<file path="config.mk">
export PLATFORM = ihp-sg13g2
export DESIGN_NAME = rv_multicycle_ctrl_flat
export DESIGN_NICKNAME = d
export VERILOG_FILES = /design/src/rtl/rv_multicycle_ctrl_pkg.sv /design/src/rtl/rv_multicycle_ctrl_if.sv /design/src/rtl/rv_multicycle_ctrl_outdec.sv /design/src/rtl/rv_multicycle_ctrl.sv /design/src/flat_wrapper.sv
export SDC_FILE = /design/constraint.sdc
export NUM_CORES = 1
export LEC_CHECK = 0
export ABC_AREA = 1
export BUFFER_PORTS_ARGS = -buffer_cell sg13g2_buf_2
export CAP_MARGIN = 40
export CORE_ASPECT_RATIO = 1.1
export CORE_UTILIZATION = 35
export CTS_BUF_LIST = sg13g2_buf_2
export CTS_CLUSTER_DIAMETER = 200
export CTS_CLUSTER_SIZE = 7
export DETAILED_ROUTE_END_ITERATION = 16
export PLACE_DENSITY = 0.59
export SETUP_SLACK_MARGIN = 0.5
export SLEW_MARGIN = 20
export SYNTH_ARGS = -nofsm -noshare
export SYNTH_HDL_FRONTEND = slang
export SYNTH_SLANG_ARGS = --single-unit
</file>
<file path="constraint.sdc">
create_clock -name clk -period 1.6 [get_ports clk]
set_clock_uncertainty 0.15 [all_clocks]
set_input_delay 0.32 -clock clk [delete_from_list [all_inputs] [get_ports clk]]
set_output_delay 0.32 -clock clk [all_outputs]
set_load 0.02 [all_outputs]
</file>
<file path="src/rtl/rv_multicycle_ctrl_pkg.sv">
// Shared constants and types for the RV32I multicycle sequencer: opcodes,
// FSM states, ALU control codes and the control-output bundle.
package rv_ctrl_pkg;

    localparam logic [6:0] OP_R      = 7'b0110011;
    localparam logic [6:0] OP_I      = 7'b0010011;
    localparam logic [6:0] OP_LOAD   = 7'b0000011;
    localparam logic [6:0] OP_STORE  = 7'b0100011;
    localparam logic [6:0] OP_BRANCH = 7'b1100011;

    localparam logic [1:0] ALU_ADD = 2'b00;
    localparam logic [1:0] ALU_MEM = 2'b01;
    localparam logic [1:0] ALU_R   = 2'b10;
    localparam logic [1:0] ALU_I   = 2'b11;

    localparam logic [1:0] SRCB_RS2  = 2'b00;
    localparam logic [1:0] SRCB_FOUR = 2'b01;
    localparam logic [1:0] SRCB_IMM  = 2'b10;
    localparam logic [1:0] SRCB_BOFF = 2'b11;

    typedef enum logic [3:0] {
        S_IDLE,
        S_FETCH,
        S_DECODE,
        S_EXEC_R,
        S_EXEC_I,
        S_ADDR,
        S_MEM_RD,
        S_MEM_WR,
        S_WB_ALU,
        S_WB_MEM,
        S_BRANCH
    } state_e;

    typedef struct packed {
        logic       mem_req;
        logic       mem_read;
        logic       mem_write;
        logic       iord;
        logic       ir_write;
        logic       pc_write;
        logic       pc_source;
        logic       alu_src_a;
        logic [1:0] alu_src_b;
        logic [1:0] alu_op;
        logic       branch_cmp;
        logic       reg_write;
        logic       mem_to_reg;
    } ctrl_t;

    function automatic logic op_supported(input logic [6:0] op);
        return (op == OP_R) || (op == OP_I) || (op == OP_LOAD) ||
               (op == OP_STORE) || (op == OP_BRANCH);
    endfunction

endpackage

</file>
<file path="src/rtl/rv_multicycle_ctrl_if.sv">
// Controller <-> datapath/memory signal bundle. The datapath side is the
// master (drives opcode, flags, ready); the sequencer is the slave.
interface rv_multicycle_ctrl_if #(
    parameter int CNT_W = 32
);
    logic [6:0]       OPcode;
    logic             Zero;
    logic             mem_ready;
    logic             mem_req;
    logic             MemRead;
    logic             MemWrite;
    logic             IorD;
    logic             IRWrite;
    logic             PCWrite;
    logic             PCSource;
    logic             ALUSrcA;
    logic [1:0]       ALUSrcB;
    logic [1:0]       ALUOp;
    logic             BranchCmp;
    logic             RegWrite;
    logic             MemtoReg;
    logic             illegal_op;
    logic [CNT_W-1:0] instret;

    modport master (
        output OPcode, Zero, mem_ready,
        input  mem_req, MemRead, MemWrite, IorD, IRWrite, PCWrite, PCSource,
               ALUSrcA, ALUSrcB, ALUOp, BranchCmp, RegWrite, MemtoReg,
               illegal_op, instret
    );

    modport slave (
        input  OPcode, Zero, mem_ready,
        output mem_req, MemRead, MemWrite, IorD, IRWrite, PCWrite, PCSource,
               ALUSrcA, ALUSrcB, ALUOp, BranchCmp, RegWrite, MemtoReg,
               illegal_op, instret
    );
endinterface

</file>
<file path="src/rtl/rv_multicycle_ctrl_outdec.sv">
// Combinational output decoder: state plus the two Mealy inputs (mem_ready,
// Zero) to the datapath control bundle.
module rv_mc_outdec
    import rv_ctrl_pkg::*;
(
    input  state_e state_i,
    input  logic   mem_ready_i,
    input  logic   zero_i,
    output ctrl_t  ctrl_o
);

    always_comb begin
        ctrl_o = '0;
        unique case (state_i)
            S_FETCH: begin
                ctrl_o.mem_req   = 1'b1;
                ctrl_o.mem_read  = 1'b1;
                ctrl_o.alu_src_b = SRCB_FOUR;
                ctrl_o.alu_op    = ALU_ADD;
                ctrl_o.ir_write  = mem_ready_i;
                ctrl_o.pc_write  = mem_ready_i;
            end
            S_DECODE: begin
                // Precompute PC + branch offset into ALUOut for a possible beq.
                ctrl_o.alu_src_b = SRCB_BOFF;
                ctrl_o.alu_op    = ALU_ADD;
            end
            S_EXEC_R: begin
                ctrl_o.alu_src_a = 1'b1;
                ctrl_o.alu_src_b = SRCB_RS2;
                ctrl_o.alu_op    = ALU_R;
            end
            S_EXEC_I: begin
                ctrl_o.alu_src_a = 1'b1;
                ctrl_o.alu_src_b = SRCB_IMM;
                ctrl_o.alu_op    = ALU_I;
            end
            S_ADDR: begin
                ctrl_o.alu_src_a = 1'b1;
                ctrl_o.alu_src_b = SRCB_IMM;
                ctrl_o.alu_op    = ALU_MEM;
            end
            S_MEM_RD: begin
                ctrl_o.mem_req  = 1'b1;
                ctrl_o.mem_read = 1'b1;
                ctrl_o.iord     = 1'b1;
            end
            S_MEM_WR: begin
                ctrl_o.mem_req   = 1'b1;
                ctrl_o.mem_write = 1'b1;
                ctrl_o.iord      = 1'b1;
            end
            S_WB_ALU: begin
                ctrl_o.reg_write = 1'b1;
            end
            S_WB_MEM: begin
                ctrl_o.reg_write  = 1'b1;
                ctrl_o.mem_to_reg = 1'b1;
            end
            S_BRANCH: begin
                ctrl_o.alu_src_a  = 1'b1;
                ctrl_o.alu_src_b  = SRCB_RS2;
                ctrl_o.branch_cmp = 1'b1;
                ctrl_o.pc_source  = 1'b1;
                ctrl_o.pc_write   = zero_i;
            end
            default: ;
        endcase
    end

endmodule

</file>
<file path="src/rtl/rv_multicycle_ctrl.sv">
// Multicycle RV32I sequencer: state register, next-state logic and the
// retired-instruction counter; outputs come from rv_mc_outdec.
module rv_multicycle_ctrl
    import rv_ctrl_pkg::*;
#(
    parameter int CNT_W = 32
) (
    input  logic                clk,
    input  logic                reset,
    rv_multicycle_ctrl_if.slave bus
);

    state_e           state_q, state_d;
    logic [CNT_W-1:0] instret_q, instret_d;
    logic             retire;
    ctrl_t            ctrl;

    always_ff @(posedge clk or posedge reset) begin
        if (reset) begin
            state_q   <= S_IDLE;
            instret_q <= '0;
        end else begin
            state_q   <= state_d;
            instret_q <= instret_d;
        end
    end

    always_comb begin
        state_d = state_q;
        unique case (state_q)
            S_IDLE:   state_d = S_FETCH;
            S_FETCH:  if (bus.mem_ready) state_d = S_DECODE;
            S_DECODE: begin
                unique case (bus.OPcode)
                    OP_R:               state_d = S_EXEC_R;
                    OP_I:               state_d = S_EXEC_I;
                    OP_LOAD, OP_STORE:  state_d = S_ADDR;
                    OP_BRANCH:          state_d = S_BRANCH;
                    default:            state_d = S_FETCH;
                endcase
            end
            S_EXEC_R, S_EXEC_I: state_d = S_WB_ALU;
            S_ADDR:   state_d = (bus.OPcode == OP_STORE) ? S_MEM_WR : S_MEM_RD;
            S_MEM_RD: if (bus.mem_ready) state_d = S_WB_MEM;
            S_MEM_WR: if (bus.mem_ready) state_d = S_FETCH;
            S_WB_ALU, S_WB_MEM, S_BRANCH: state_d = S_FETCH;
            default:  state_d = S_IDLE;
        endcase
    end

    // An instruction retires on the edge that completes its last state.
    assign retire = (state_q == S_WB_ALU) || (state_q == S_WB_MEM) ||
                    (state_q == S_BRANCH) ||
                    ((state_q == S_MEM_WR) && bus.mem_ready);

    assign instret_d = retire ? instret_q + CNT_W'(1) : instret_q;

    rv_mc_outdec u_outdec (
        .state_i     (state_q),
        .mem_ready_i (bus.mem_ready),
        .zero_i      (bus.Zero),
        .ctrl_o      (ctrl)
    );

    assign bus.mem_req    = ctrl.mem_req;
    assign bus.MemRead    = ctrl.mem_read;
    assign bus.MemWrite   = ctrl.mem_write;
    assign bus.IorD       = ctrl.iord;
    assign bus.IRWrite    = ctrl.ir_write;
    assign bus.PCWrite    = ctrl.pc_write;
    assign bus.PCSource   = ctrl.pc_source;
    assign bus.ALUSrcA    = ctrl.alu_src_a;
    assign bus.ALUSrcB    = ctrl.alu_src_b;
    assign bus.ALUOp      = ctrl.alu_op;
    assign bus.BranchCmp  = ctrl.branch_cmp;
    assign bus.RegWrite   = ctrl.reg_write;
    assign bus.MemtoReg   = ctrl.mem_to_reg;
    assign bus.illegal_op = (state_q == S_DECODE) && !op_supported(bus.OPcode);
    assign bus.instret    = instret_q;

endmodule

</file>
<file path="src/flat_wrapper.sv">
// flat-port wrapper written by rule: the top's interface ports become plain ports
module rv_multicycle_ctrl_flat import rv_ctrl_pkg::*;
#(
    parameter int CNT_W = 32
)
  (clk, reset, bus_OPcode, bus_Zero, bus_mem_ready, bus_mem_req, bus_MemRead, bus_MemWrite, bus_IorD, bus_IRWrite, bus_PCWrite, bus_PCSource, bus_ALUSrcA, bus_ALUSrcB, bus_ALUOp, bus_BranchCmp, bus_RegWrite, bus_MemtoReg, bus_illegal_op, bus_instret);
  rv_multicycle_ctrl_if #(.CNT_W(CNT_W)) bus_i ();
  input  logic clk;
  input  logic reset;
  input wire logic [$bits(bus_i.OPcode)-1:0] bus_OPcode;
  input wire logic [$bits(bus_i.Zero)-1:0] bus_Zero;
  input wire logic [$bits(bus_i.mem_ready)-1:0] bus_mem_ready;
  output wire logic [$bits(bus_i.mem_req)-1:0] bus_mem_req;
  output wire logic [$bits(bus_i.MemRead)-1:0] bus_MemRead;
  output wire logic [$bits(bus_i.MemWrite)-1:0] bus_MemWrite;
  output wire logic [$bits(bus_i.IorD)-1:0] bus_IorD;
  output wire logic [$bits(bus_i.IRWrite)-1:0] bus_IRWrite;
  output wire logic [$bits(bus_i.PCWrite)-1:0] bus_PCWrite;
  output wire logic [$bits(bus_i.PCSource)-1:0] bus_PCSource;
  output wire logic [$bits(bus_i.ALUSrcA)-1:0] bus_ALUSrcA;
  output wire logic [$bits(bus_i.ALUSrcB)-1:0] bus_ALUSrcB;
  output wire logic [$bits(bus_i.ALUOp)-1:0] bus_ALUOp;
  output wire logic [$bits(bus_i.BranchCmp)-1:0] bus_BranchCmp;
  output wire logic [$bits(bus_i.RegWrite)-1:0] bus_RegWrite;
  output wire logic [$bits(bus_i.MemtoReg)-1:0] bus_MemtoReg;
  output wire logic [$bits(bus_i.illegal_op)-1:0] bus_illegal_op;
  output wire logic [$bits(bus_i.instret)-1:0] bus_instret;
  assign bus_i.OPcode = bus_OPcode;
  assign bus_i.Zero = bus_Zero;
  assign bus_i.mem_ready = bus_mem_ready;
  assign bus_mem_req = bus_i.mem_req;
  assign bus_MemRead = bus_i.MemRead;
  assign bus_MemWrite = bus_i.MemWrite;
  assign bus_IorD = bus_i.IorD;
  assign bus_IRWrite = bus_i.IRWrite;
  assign bus_PCWrite = bus_i.PCWrite;
  assign bus_PCSource = bus_i.PCSource;
  assign bus_ALUSrcA = bus_i.ALUSrcA;
  assign bus_ALUSrcB = bus_i.ALUSrcB;
  assign bus_ALUOp = bus_i.ALUOp;
  assign bus_BranchCmp = bus_i.BranchCmp;
  assign bus_RegWrite = bus_i.RegWrite;
  assign bus_MemtoReg = bus_i.MemtoReg;
  assign bus_illegal_op = bus_i.illegal_op;
  assign bus_instret = bus_i.instret;
  rv_multicycle_ctrl #(.CNT_W(CNT_W)) u_core (.clk(clk), .reset(reset), .bus(bus_i));
endmodule
</file>
<file path="ihp-sg13g2_excerpts/config.mk">
# Some lines of ihp-sg13g2/config.mk
# The design's config.mk overrides what is set with ?=.
export DONT_USE_CELLS += \
sg13g2_lgcp_1 \
sg13g2_sighold \
sg13g2_slgcp_1 \
sg13g2_dfrbp_2
export IO_PLACER_V ?= Metal2
export IO_PLACER_H ?= Metal3
export CORE_MARGIN ?= 17.5
export PLACE_DENSITY ?= 0.65
export MIN_ROUTING_LAYER    ?= Metal2
export MAX_ROUTING_LAYER    ?= Metal5
</file>
<file path="ihp-sg13g2_excerpts/tech.lef">
# Some lines of ihp-sg13g2/lef/sg13g2_tech.lef
LAYER Metal2
  TYPE ROUTING ;
  DIRECTION VERTICAL ;
  PITCH 0.48 ;
  WIDTH 0.20 ;
END Metal2
LAYER Metal3
  TYPE ROUTING ;
  DIRECTION HORIZONTAL ;
  PITCH 0.42 ;
  WIDTH 0.20 ;
END Metal3
LAYER Metal4
  TYPE ROUTING ;
  DIRECTION VERTICAL ;
  PITCH 0.48 ;
  WIDTH 0.20 ;
END Metal4
LAYER Metal5
  TYPE ROUTING ;
  DIRECTION HORIZONTAL ;
  PITCH 0.42 ;
  WIDTH 0.20 ;
END Metal5
# Some lines of ihp-sg13g2/lef/sg13g2_stdcell.lef
SITE CoreSite
  CLASS CORE ;
  SIZE 0.48 BY 3.78 ;
END CoreSite
</file>
<file path="ihp-sg13g2_excerpts/setRC.tcl">
# Some lines of ihp-sg13g2/setRC.tcl
# kohm/um and pF/um, for estimates until the routed wires are extracted.
set_layer_rc -layer Metal2 -resistance 2.53519E-03 -capacitance 1.69121E-04
set_layer_rc -layer Metal3 -resistance 1.54329E-03 -capacitance 1.82832E-04
set_layer_rc -layer Metal4 -resistance 6.31424E-04 -capacitance 1.66454E-04
set_layer_rc -layer Metal5 -resistance 6.84051E-04 -capacitance 8.57431E-05
set_wire_rc -signal -resistance 2.07259E-03 -capacitance 1.73072E-04
set_wire_rc -clock -resistance 2.48603E-03 -capacitance 1.44812E-04
</file>
<file path="ihp-sg13g2_excerpts/cells.lib">
/* An excerpt, not the whole library; the values are those that the flow read. Cells: for some kinds
   of gate, the type with the most instances after synthesis (run 1). Some cells of the worst setup
   path after synthesis (run 1) are included. Delay tables are given for some arcs of that path, cut
   to the rows and columns near its slews and loads. Of an arc's conditions, only those that set its
   delay on the path are kept. Other cells, attributes and tables are omitted. */
/* ihp-sg13g2/lib/sg13g2_stdcell_typ_1p20V_25C.lib */
library (sg13g2_stdcell_typ_1p20V_25C) {
  delay_model : table_lookup;
  capacitive_load_unit (1,pf);
  leakage_power_unit : "1pW";
  time_unit : "1ns";
  voltage_unit : "1V";
  nom_temperature : 25;
  nom_voltage : 1.2;
  operating_conditions (sg13g2_stdcell_typ_1p20V_25C) {
    process : 1;
    temperature : 25;
    voltage : 1.2;
  }
  lu_table_template (TIMING_DELAY_7x7ds1) {
    variable_1 : input_net_transition;
    variable_2 : total_output_net_capacitance;
  }
  cell (sg13g2_a21o_1) {
    area : 12.7008;
    pin (X) {
      direction : "output";
      function : "((A1*A2)+B1)";
      timing () {
        related_pin : "A2";
        timing_sense : positive_unate;
        timing_type : combinational;
        when : "!B1";
        cell_rise (TIMING_DELAY_7x7ds1) {
          index_1 ("0.3294, 0.6408");
          index_2 ("0.001, 0.0234, 0.039");
          values ( \
            "0.17877, 0.252846, 0.296815", \
            "0.232075, 0.311295, 0.355585" \
          );
        }
      }
    }
    pin (A1) {
      direction : "input";
      capacitance : 0.00271758;
    }
    pin (A2) {
      direction : "input";
      capacitance : 0.00280734;
    }
    pin (B1) {
      direction : "input";
      capacitance : 0.00263163;
    }
  }
  cell (sg13g2_dfrbpq_1) {
    area : 48.9888;
    cell_leakage_power : 510.516;
    pin (Q) {
      direction : "output";
      function : "IQ";
      timing () {
        related_pin : "CLK";
        timing_sense : non_unate;
        timing_type : rising_edge;
        cell_rise (TIMING_DELAY_7x7ds1) {
          index_1 ("0.0186, 0.0966");
          index_2 ("0.001, 0.0234");
          values ( \
            "0.156312, 0.221556", \
            "0.193883, 0.259702" \
          );
        }
      }
    }
    pin (CLK) {
      direction : "input";
      capacitance : 0.00276968;
    }
    pin (D) {
      direction : "input";
      capacitance : 0.00141962;
    }
    pin (RESET_B) {
      direction : "input";
      capacitance : 0.00508666;
    }
    ff (IQ,IQN) {
      clear : "RESET_B'";
      clocked_on : "CLK";
      next_state : "D";
    }
  }
  cell (sg13g2_inv_1) {
    area : 5.4432;
    cell_leakage_power : 63.0032;
    pin (Y) {
      direction : "output";
      function : "!(A)";
      timing () {
        related_pin : "A";
        timing_sense : negative_unate;
        timing_type : combinational;
        cell_fall (TIMING_DELAY_7x7ds1) {
          index_1 ("0.0186, 0.0966, 0.174");
          index_2 ("0.001, 0.0234");
          values ( \
            "0.0198838, 0.0721482", \
            "0.0396842, 0.11785", \
            "0.0504068, 0.151895" \
          );
        }
      }
    }
    pin (A) {
      direction : "input";
      capacitance : 0.00286745;
    }
  }
  cell (sg13g2_nand2_1) {
    area : 7.2576;
    cell_leakage_power : 81.2456;
    pin (Y) {
      direction : "output";
      function : "!(A*B)";
    }
    pin (A) {
      direction : "input";
      capacitance : 0.00288593;
    }
    pin (B) {
      direction : "input";
      capacitance : 0.00297812;
    }
  }
  cell (sg13g2_nor2_1) {
    area : 7.2576;
    pin (Y) {
      direction : "output";
      function : "!(A+B)";
      timing () {
        related_pin : "B";
        timing_sense : negative_unate;
        timing_type : combinational;
        cell_rise (TIMING_DELAY_7x7ds1) {
          index_1 ("0.0186, 0.0966");
          index_2 ("0.001, 0.0234");
          values ( \
            "0.0354437, 0.167884", \
            "0.0583183, 0.203188" \
          );
        }
      }
    }
    pin (A) {
      direction : "input";
      capacitance : 0.00304068;
    }
    pin (B) {
      direction : "input";
      capacitance : 0.00291906;
    }
  }
  cell (sg13g2_nor3_1) {
    area : 9.072;
    pin (Y) {
      direction : "output";
      function : "!(A+B+C)";
      timing () {
        related_pin : "C";
        timing_sense : negative_unate;
        timing_type : combinational;
        cell_rise (TIMING_DELAY_7x7ds1) {
          index_1 ("0.0186, 0.0966, 0.174");
          index_2 ("0.0234, 0.039, 0.0648");
          values ( \
            "0.255903, 0.392517, 0.618077", \
            "0.28532, 0.42247, 0.648649", \
            "0.315647, 0.452484, 0.678887" \
          );
        }
      }
    }
    pin (A) {
      direction : "input";
      capacitance : 0.00301098;
    }
    pin (B) {
      direction : "input";
      capacitance : 0.00302226;
    }
    pin (C) {
      direction : "input";
      capacitance : 0.00289876;
    }
  }
}
</file>
### Use of the excerpt's cells after synthesis (run 1)

Instances and area
* dfrbpq_1: count 36, area of all instances 1763.6 um2
* nand2_1: count 28, area of all instances 203.2 um2
* inv_1: count 24, area of all instances 130.6 um2
* nor2_1: count 21, area of all instances 152.4 um2
* nor3_1: count 8, area of all instances 72.6 um2
* a21o_1: count 2, area of all instances 25.4 um2
* other types (18): count 92, area of all instances 985.1 um2
* all cells: count 211, area of all instances 3333.0 um2

### Worst setup path after synthesis (run 1), arc by arc

Ideal clock, no wire load.

* kind: flip-flop to output port
* launch clock arrival: 0.0000 ns

Arc by arc
* dfrbpq_1: timing arc CLK->Q, edges rise->rise, input slew 0.0000 ns, load capacitance 0.0147 pF, arc delay 0.1871 ns, arrival at the output 0.1871 ns
* inv_1: timing arc A->Y, edges rise->fall, input slew 0.0697 ns, load capacitance 0.0028 pF, arc delay 0.0386 ns, arrival at the output 0.2257 ns
* nor2_1: timing arc B->Y, edges fall->rise, input slew 0.0253 ns, load capacitance 0.0062 pF, arc delay 0.0685 ns, arrival at the output 0.2942 ns
* inv_1: timing arc A->Y, edges rise->fall, input slew 0.0716 ns, load capacitance 0.0085 pF, arc delay 0.0568 ns, arrival at the output 0.3510 ns
* nor3_1: timing arc C->Y, edges fall->rise, input slew 0.0419 ns, load capacitance 0.0274 pF, arc delay 0.2997 ns, arrival at the output 0.6507 ns
* a21o_1: timing arc A2->X, edges rise->rise, input slew 0.3718 ns, load capacitance 0.0200 pF, arc delay 0.2494 ns, arrival at the output 0.9001 ns

* data arrival time: 0.9001 ns
* data required time: 1.1300 ns
* setup slack: 0.2299 ns

==> results of run 1 <==
==> how the worst max path moves through the flow <==
stage / start / end / slack [ps]
2_1_floorplan: u_core.bus.instret[5]$_DFFE_PP0P_ / u_core.bus.instret[28]$_DFFE_PP0P_ / 310
3_3_place_gp: bus_mem_ready / u_core.bus.instret[28]$_DFFE_PP0P_ / 210
3_5_place_dp: bus_mem_ready / u_core.bus.instret[28]$_DFFE_PP0P_ / 200
4_1_cts: u_core.state_q[3]$_DFFE_PP0P_ / bus_PCWrite / 170
5_1_grt: u_core.state_q[3]$_DFFE_PP0P_ / bus_PCWrite / 40
6_report: u_core.state_q[3]$_DFFE_PP0P_ / bus_ALUSrcB[0] / 110
==> cell type report <==
class | instances | area share (%)
Clock buffer | 12 | 2.14
Clock inverter | 4 | 0.428
Inverter | 27 | 3.46
Multi-Input combinational cell | 146 | 31.1
Sequential cell | 36 | 35.9
Timing Repair Buffer | 131 | 27.0
==> cells in the final DEF, fill, tap and decap left out <==
cell      Yosys  final
inv_2         3     13
and2_1        1      1
a22oi_1       2      2
a21o_1        2      2
nand3b_1      1      1
xnor2_1      16     16
buf_4         0      1
nor2_1       21      7
inv_4         0      1
a21oi_2       0      7
nand2_1      28     16
nor3_1        8      2
o21ai_1       4      4
dfrbpq_1     36      3
nand3_1      18     18
nor2b_1      11      9
nor3_2        1      7
nand4_1       3      3
buf_8         0     19
nand2b_1      2      2
buf_1         1     54
nor2_2        3     17
inv_1        24     17
a21oi_1      13      6
nor2b_2       0      2
and3_1        1      1
buf_2         1     69
dfrbpq_2      0     33
xor2_1        6      6
nand2_2       5     17
==> kinds of logic (layout without fill, tap and decap cells) <==
group	after synthesis	count (layout)	share of synthesized area (%)
xor+xnor	22	22	9.58
simple gates	103	103	26.4
compound gates	21	21	6.04
flops	36	36	52.9
buf+inv	29	174	5.06
==> critical path, stage by stage (launching register included) <==
cell,delay [ps]
dfrbpq_2,220
nor2_2,120
nand3_1,190
buf_1,120
nand2_1,40
buf_2,100
==> timing repair <==
action	CTS	global route
pin swaps	18	13
gates resized for setup	24	57
setup buffers	34	31
setup endpoints to repair	51	71
==> where the power goes <==
| part | internal, W | switching, W | total [W] |
|---|---|---|---|
| logic | 0.000644 | 0.000609 | 0.00125 |
| clock network | 0.000153 | 0.000205 | 0.000359 |
| registers | 0.00137 | 0.0000800 | 0.00145 |
==> registers in the layout, summed over array words and instances (netlist names) <==
| signal | count |
|---|---|
| u_core.state_q | 4 |
| u_core.bus.instret | 32 |
==> per-stage QoR <==
step | utilization, % | setup slack (ps) | area (um^2)
floorplan | - | 314 | 3460
global placement | 44.2 | 209 | 4020
detailed placement | 44.2 | 195 | 4020
CTS | 49.5 | 170 | 4510
global route | 55.9 | 35.1 | 5090
finish | 55.9 | 105 | 5090
==> per-layer routing <==
layer | up-vias | routed length (um)
Metal5 | - | 0
Metal1 | 987 | -
Metal2 | 788 | 4550
Metal4 | 0 | 120
Metal3 | 33 | 2860
==> results.txt, run 1 <==
Clock buffer depth -> 2
WP data arrival -> 1020 ps
I/O Buffers -> 58
Clock Tree Root -> buf_2
Chip height -> 137 um
I/O pins -> 59
Pins over their fanout limit -> 0
H-tree depth -> 3
Num CTS Buffers -> 9
Mapped Nets -> 222
WHS Endpoint -> u_core.bus.instret[31]$_DFFE_PP0P_
Clk Latency, worst-skew pair -> 250 ps
Hold buffers post-CTS -> 0
Area delta synth->final -> 52.6%
Grt ovf -> 0
Sum Neg Setup Slack -> 0 ps
CP Class -> register to output pin
Metal4 Track Usage GR -> 0%
Post-Route WL -> 7530 um
Max cap viols -> 0
Grt Metal2 use -> 14.7%
Mapped Cells -> 211
Max-slew headroom -> 91.1%
Synth Flop Type -> dfrbpq_1
Critical path launch point type -> register
Pwr Total -> 0.00306 W
TritonCTS Sinks -> 36
Synth warn -> 1
Synth cell types -> 24
Routed length per instance -> 21.1 um
Most Crowded Layer GR -> Metal2
Period minus WS final -> 1490 ps
N_diodes -> 0
Synthesized area -> 3330 um^2
Post-synth top area cell -> dfrbpq_1
Power Dens Cells -> 602 nW/um^2
Crit Path Max Fanout -> 4
DR iter-0 viols -> 93
R2r setup slk -> 210 ps
Largest net degree at the start of global routing -> 9
Sequential area share after synthesis -> 52.9%
Yosys top cell area share -> 52.9%
GR Metal3 Demand/Resource -> 7.54%
Synthesis-stage register bit count -> 36
Nets -> 362
Hold Vio Cnt, Final -> 0
Inst Count DP -> 275
Top-count cell post-synth -> dfrbpq_1
Worst Hold Class -> register to register
Peak VDD IR -> 9.63 mV
Multi-input logic area -> 1580 um^2
Fmax -> 669 MHz
R2R depth -> 12
Iteration count of the initial detailed-routing pass -> 4
Status -> complete, no violations
First-pass GRT wire length -> 10500 um
# setup viols final -> 0
Initial antenna violation count -> 0
CTS tree -> built
Worst Hold Launch -> u_core.bus.instret[31]$_DFFE_PP0P_
Worst hold margin -> 134 ps
Hold path depth -> 1
FF-to-FF End -> u_core.state_q[3]$_DFFE_PP0P_
Routed vias/inst -> 5.08
Via count -> 1808
Fillers -> 520
Chip width -> 128 um
CP required -> 1130 ps
Gpl congestion -> 0.496
Vias in the first global route -> 1657
Core Area -> 9100 um^2
Global router's overall resource usage -> 5.38%
Slew @ Worst Pin -> 223 ps
Clock slew at reported path FFs -> 60 ps
Cell Count, Final, Fillers Out -> 356
Starting density of the core -> 36.6%
FF/Latch Area -> 1820 um^2
Syn Area/Cell -> 15.8 um^2
Synth top cells by count -> dfrbpq_1 (36), nand2_1 (28), inv_1 (24)
Top cells by area, synth -> dfrbpq_1 (53%), xnor2_1 (7.0%), nand2_1 (6.1%)
Share of layout cells above drive strength 1 -> 52.2%
Final ANT Viol Nets -> 0
Hpwl dp -> 4920 um
RSZ-0062 raised after global routing -> true
CP Capture Type -> output pin
Leakage -> 287 nW
Remaining DRCs -> 0
Rows -> 26
Final period util -> 93.4%
Number of slew-limit violations in the final report -> 0
Reg2reg start -> u_core.state_q[2]$_DFFE_PP0P_
Die area -> 17600 um^2
Tapcells inserted -> 0
Power figures use the tool's default switching activity.
==> inputs of run 2 (changes only) <==
CORE_ASPECT_RATIO = 0.5   (was 1.1)
==> run 2 against run 1 <==
Net effect: cell area is 0.50% higher; flip-flop and latch count unchanged; power fell by 5.6%; non-clock buffer count fell by 6; routed wire length up 3.5%; critical path depth unchanged.
==> results.txt, run 2 (synthesis results as in run 1) <==
Max incr delay on CP -> 220 ps
Tapcells inserted -> 0
WP data arrival -> 1050 ps
Share of layout cells above drive strength 1 -> 52.6%
DR iter-0 viols -> 119
Chip height -> 104 um
Clock Tree Root -> buf_2
Power Dens Cells -> 565 nW/um^2
Clk Latency, worst-skew pair -> 250 ps
Critical path launch point type -> register
CP max stage cell -> dfrbpq_2
Max-slew headroom -> 91.4%
Cell breakdown of the critical path -> nor2_2 -> nand3_1 -> buf_1 -> nand2_2 -> buf_2
Leakage -> 271 nW
Peak VDD IR -> 8.81 mV
Gpl congestion -> 0.515
Inst Count DP -> 275
Number of slew-limit violations in the final report -> 0
Largest net degree at the start of global routing -> 9
RSZ-0062 raised after global routing -> true
Largest register FFs -> 32
Iteration count of the initial detailed-routing pass -> 4
Status -> complete, no violations
Fmax -> 656 MHz
Nets -> 356
Rows -> 17
Fin area -> 5110 um^2
Max cap viols -> 0
Period minus WS final -> 1520 ps
N_diodes -> 0
Num CTS Buffers -> 9
Via count -> 1810
Die area -> 18000 um^2
Worst Hold Class -> register to register
Post-Route WL -> 7790 um
Chip width -> 173 um
Final ANT Viol Nets -> 0
Post-DP Area -> 4020 um^2
Most common cell after layout, fill and taps aside -> buf_2
Routed length per instance -> 22.2 um
CP Capture Type -> output pin
Grt ovf -> 0
Slew @ Worst Pin -> 216 ps
I/O Buffers -> 58
Pins over their fanout limit -> 0
Remaining DRCs -> 0
TritonCTS Sinks -> 36
First-pass GRT wire length -> 11200 um
Initial antenna violation count -> 0
Crit Path Max Fanout -> 4
Final period util -> 95.2%
Hold Vio Cnt, Final -> 0
CP required -> 1130 ps
Core Area -> 8820 um^2
CTS tree -> built
I/O pins -> 59
Clock slew at reported path FFs -> 60 ps
Starting density of the core -> 37.8%
CP Class -> register to output pin
Most frequent cells in the layout -> buf_2 (62), buf_1 (52), dfrbpq_2 (35)
Clock buffer depth -> 2
Global router's overall resource usage -> 5.60%
Cell Count, Final, Fillers Out -> 350
Routed vias/inst -> 5.17
Area delta synth->final -> 53.3%
H-tree depth -> 3
Vias in the first global route -> 1811
# setup viols final -> 0
Hpwl dp -> 4930 um
run 2: metal layers:
metal / wire, um / global-route usage (%) / share of wire, %
Metal2: 4180 / 14.3 / 54
Metal3: 3120 / 8.57 / 40
Metal4: 491 / 0.389 / 6.3
Metal5: 0 / 0 / 0
run 2: worst paths after layout:
path | from | to | slack (ps) | cells after the start
min in group asynchronous | reset | u_core.bus.instret[21]$_DFFE_PP0P_ | 180 | 2
worst max-delay path | u_core.state_q[3]$_DFFE_PP0P_ | bus_ALUSrcB[0] | 80 | 5
worst max register to register | u_core.state_q[2]$_DFFE_PP0P_ | u_core.state_q[0]$_DFFE_PP0P_ | 180 | 13
max in group asynchronous | reset | u_core.bus.instret[27]$_DFFE_PP0P_ | 830 | 3
worst min register to register | u_core.bus.instret[31]$_DFFE_PP0P_ | u_core.bus.instret[31]$_DFFE_PP0P_ | 130 | 1
worst min-delay path | u_core.bus.instret[31]$_DFFE_PP0P_ | u_core.bus.instret[31]$_DFFE_PP0P_ | 130 | 1
run 2: power breakdown:
group,switching [W],internal (W),total (W)
clock,0.000207,0.000153,0.000361
combinational,0.000559,0.000501,0.00106
sequential,0.0000974,0.00137,0.00147
total,0.000864,0.00203,0.00289
run 2: worst max-delay path, delay by kind of cell, from the launching register on:
kind          cells  cell delay [ps]
simple gates      3              340
buf+inv           2              240
flops             1              220
run 2: layout make-up:
cell class                      count  area [um^2]
Clock buffer                       12          109
Clock inverter                      4         21.8
Fill cell                         479         3710
Inverter                           27          181
Multi-Input combinational cell    146         1590
Sequential cell                    36         1830
Timing Repair Buffer              125         1390
run 2: metrics by stage:
step / setup TNS (ps) / hold slack, ps / setup WS [ps] / total power, W / util (%)
final: 0 / 133 / 76.4 / 0.00289 / 57.9
after global routing: -1.83 / 119 / -1.83 / 0.00304 / 57.9
after CTS: 0 / 140 / 162 / 0.00269 / 52.3
after detailed placement: 0 / 125 / 190 / 0.00215 / 45.6
after global placement: 0 / 122 / 223 / 0.00215 / 45.6
after floorplan: 0 / 148 / 314 / 0.00190 / -
run 2: timing repair:
| item | 4_1_cts | 5_1_grt |
|---|---|---|
| hold buffers | 0 | 0 |
| gates cloned | 0 | 0 |
| pin swaps | 18 | 18 |
| setup buffers | 35 | 24 |
| setup endpoints to repair | 54 | 80 |
| resized for setup | 39 | 45 |
==> inputs of run 3 (changes only) <==
MAX_ROUTING_LAYER = Metal4   (was default)
==> run 3 against run 2 <==
Net effect: flip-flop and latch count is the same; critical endpoint unchanged; critical path type unchanged; combinational power is essentially flat; critical path depth unchanged; largest power group unchanged; register-to-register slack barely moved; non-clock buffer count did not move; power about the same; first-iteration DRC count is 13% lower; global-route usage is 2.3 points higher; cell count did not move.
==> results.txt, run 3 (synthesis results as in run 1) <==
Clock buffer depth -> 2
Hold path depth -> 1
Worst Hold Launch -> u_core.bus.instret[31]$_DFFE_PP0P_
Die area -> 18000 um^2
Pwr Total -> 0.00289 W
RSZ-0062 raised after global routing -> true
Inst Count DP -> 275
FF/Latch Area -> 1830 um^2
Net Sw Power -> 0.000867 W
Status -> complete, no violations
Pint -> 0.00203 W
Fin worst setup slack -> 85.6 ps
Setup WS pre-CTS -> 190 ps
Post-DP Area -> 4020 um^2
Via count -> 1801
I/O Buffers -> 58
Grt Metal2 use -> 14.3%
First-pass GRT wire length -> 11300 um
Worst Hold Class -> register to register
H-tree depth -> 3
Metal4 Track Usage GR -> 0.389%
N_diodes -> 0
Combinational group share of total power -> 36.6%
Power Dens Cells -> 566 nW/um^2
Clock power share -> 12.6%
Pins over their fanout limit -> 0
Vias in the first global route -> 1812
Fmax -> 660 MHz
FF-to-FF End -> u_core.bus.instret[11]$_DFFE_PP0P_
Period minus WS final -> 1510 ps
DR iter-0 viols -> 103
Reg2reg start -> u_core.state_q[3]$_DFFE_PP0P_
I/O pins -> 59
Number of slew-limit violations in the final report -> 0
Chip height -> 104 um
Critical path launch point -> u_core.state_q[3]$_DFFE_PP0P_
Starting density of the core -> 37.8%
Chip width -> 173 um
Post-Route WL -> 7760 um
Multi-input logic area -> 1590 um^2
Most frequent cells in the layout -> buf_2 (62), buf_1 (52), dfrbpq_2 (35)
Most Crowded Layer GR -> Metal2
Largest register FFs -> 32
Grt ovf -> 0
Clock Tree Root -> buf_2
WP data arrival -> 1040 ps
Nets -> 356
Peak VDD IR -> 8.81 mV
Hpwl dp -> 4930 um
Remaining DRCs -> 0
Switching Fraction -> 30.0%
Max cap viols -> 0
Fin area -> 5110 um^2
Max-slew headroom -> 91.4%
Fillers -> 479
Crit Path Max Fanout -> 4
Hold Vio Cnt, Final -> 0
CP Class -> register to output pin
Share of layout cells above drive strength 1 -> 52.6%
Cell Count, Final, Fillers Out -> 350
Most common cell after layout, fill and taps aside -> buf_2
Clock slew at reported path FFs -> 70 ps
Routed vias/inst -> 5.15
CP required -> 1130 ps
CTS tree -> built
Global router's overall resource usage -> 7.86%
Iteration count of the initial detailed-routing pass -> 4
Power share of the sequential group -> 50.8%
Clk Latency, worst-skew pair -> 260 ps
Routed length per instance -> 22.2 um
Final period util -> 94.6%
Area delta synth->final -> 53.3%
Hold buffers post-CTS -> 0
Critical path launch point type -> register
Worst hold margin -> 132 ps
Slew @ Worst Pin -> 217 ps
# setup viols final -> 0
Leakage -> 271 nW
R2R depth -> 11
CP Capture Type -> output pin
Rows -> 17
Gpl congestion -> 0.639
Core Area -> 8820 um^2
TritonCTS Sinks -> 36
Tapcells inserted -> 0
Largest net degree at the start of global routing -> 9
Num CTS Buffers -> 9
Initial antenna violation count -> 0
GR Metal3 Demand/Resource -> 8.59%
R2r setup slk -> 180 ps
WHS Endpoint -> u_core.bus.instret[31]$_DFFE_PP0P_
Final ANT Viol Nets -> 0
run 3: cell counts in the layout (fill, tap and decap cells not counted):
No cell type changed its count.
run 3: power by group through the flow:
stage / Sequential, W / Combinational, W / Clock, W
final: 0.00147 / 0.00106 / 0.000365
after global routing: 0.00148 / 0.00114 / 0.000419
after CTS: 0.00146 / 0.000857 / 0.000374
after detailed placement: 0.00149 / 0.000662 / 0
after global placement: 0.00148 / 0.000662 / 0
after floorplan: 0.00150 / 0.000397 / 0
run 3: worst max path at each step:
stage          cells after the start                                  to  slack (ps)
4_1_cts                            4                      bus_illegal_op         160
3_3_place_gp                       7  u_core.bus.instret[28]$_DFFE_PP0P_         220
2_1_floorplan                      8  u_core.bus.instret[28]$_DFFE_PP0P_         310
3_5_place_dp                       7  u_core.bus.instret[28]$_DFFE_PP0P_         190
6_report                           5                      bus_ALUSrcB[0]          90
5_1_grt                            5                      bus_ALUSrcB[0]          -1
run 3: cell type report:
class / count / area share [%]
flip-flops and latches: 36 / 35.7
multi-input cells: 146 / 31.0
repair buffers: 125 / 27.1
inverters: 27 / 3.55
clock buffers: 12 / 2.13
clock inverters: 4 / 0.426
run 3: worst max-delay path: stages (launching register included):
cell and delay, ps:
dfrbpq_2 220, nor2_2 90, nand3_1 200, buf_1 130, nand2_2 40, buf_2 100
run 3: stage by stage:
step	TNS, ps	util [%]
2_1_floorplan	0	-
3_3_place_gp	0	45.6
3_5_place_dp	0	45.6
4_1_cts	0	52.3
5_1_grt	-1.41	57.9
6_report	0	57.9
run 3: per-layer routing:
layer   share of wire (%)  routed length (um)
Metal3                 40                3080
Metal2                 53                4130
Metal5                  0                   0
Metal4                7.1                 547
run 3: repair_timing:
item	in CTS	in global routing
setup endpoints to repair	54	80
setup buffers	35	24
gates resized for setup	39	45
pin swaps	18	18
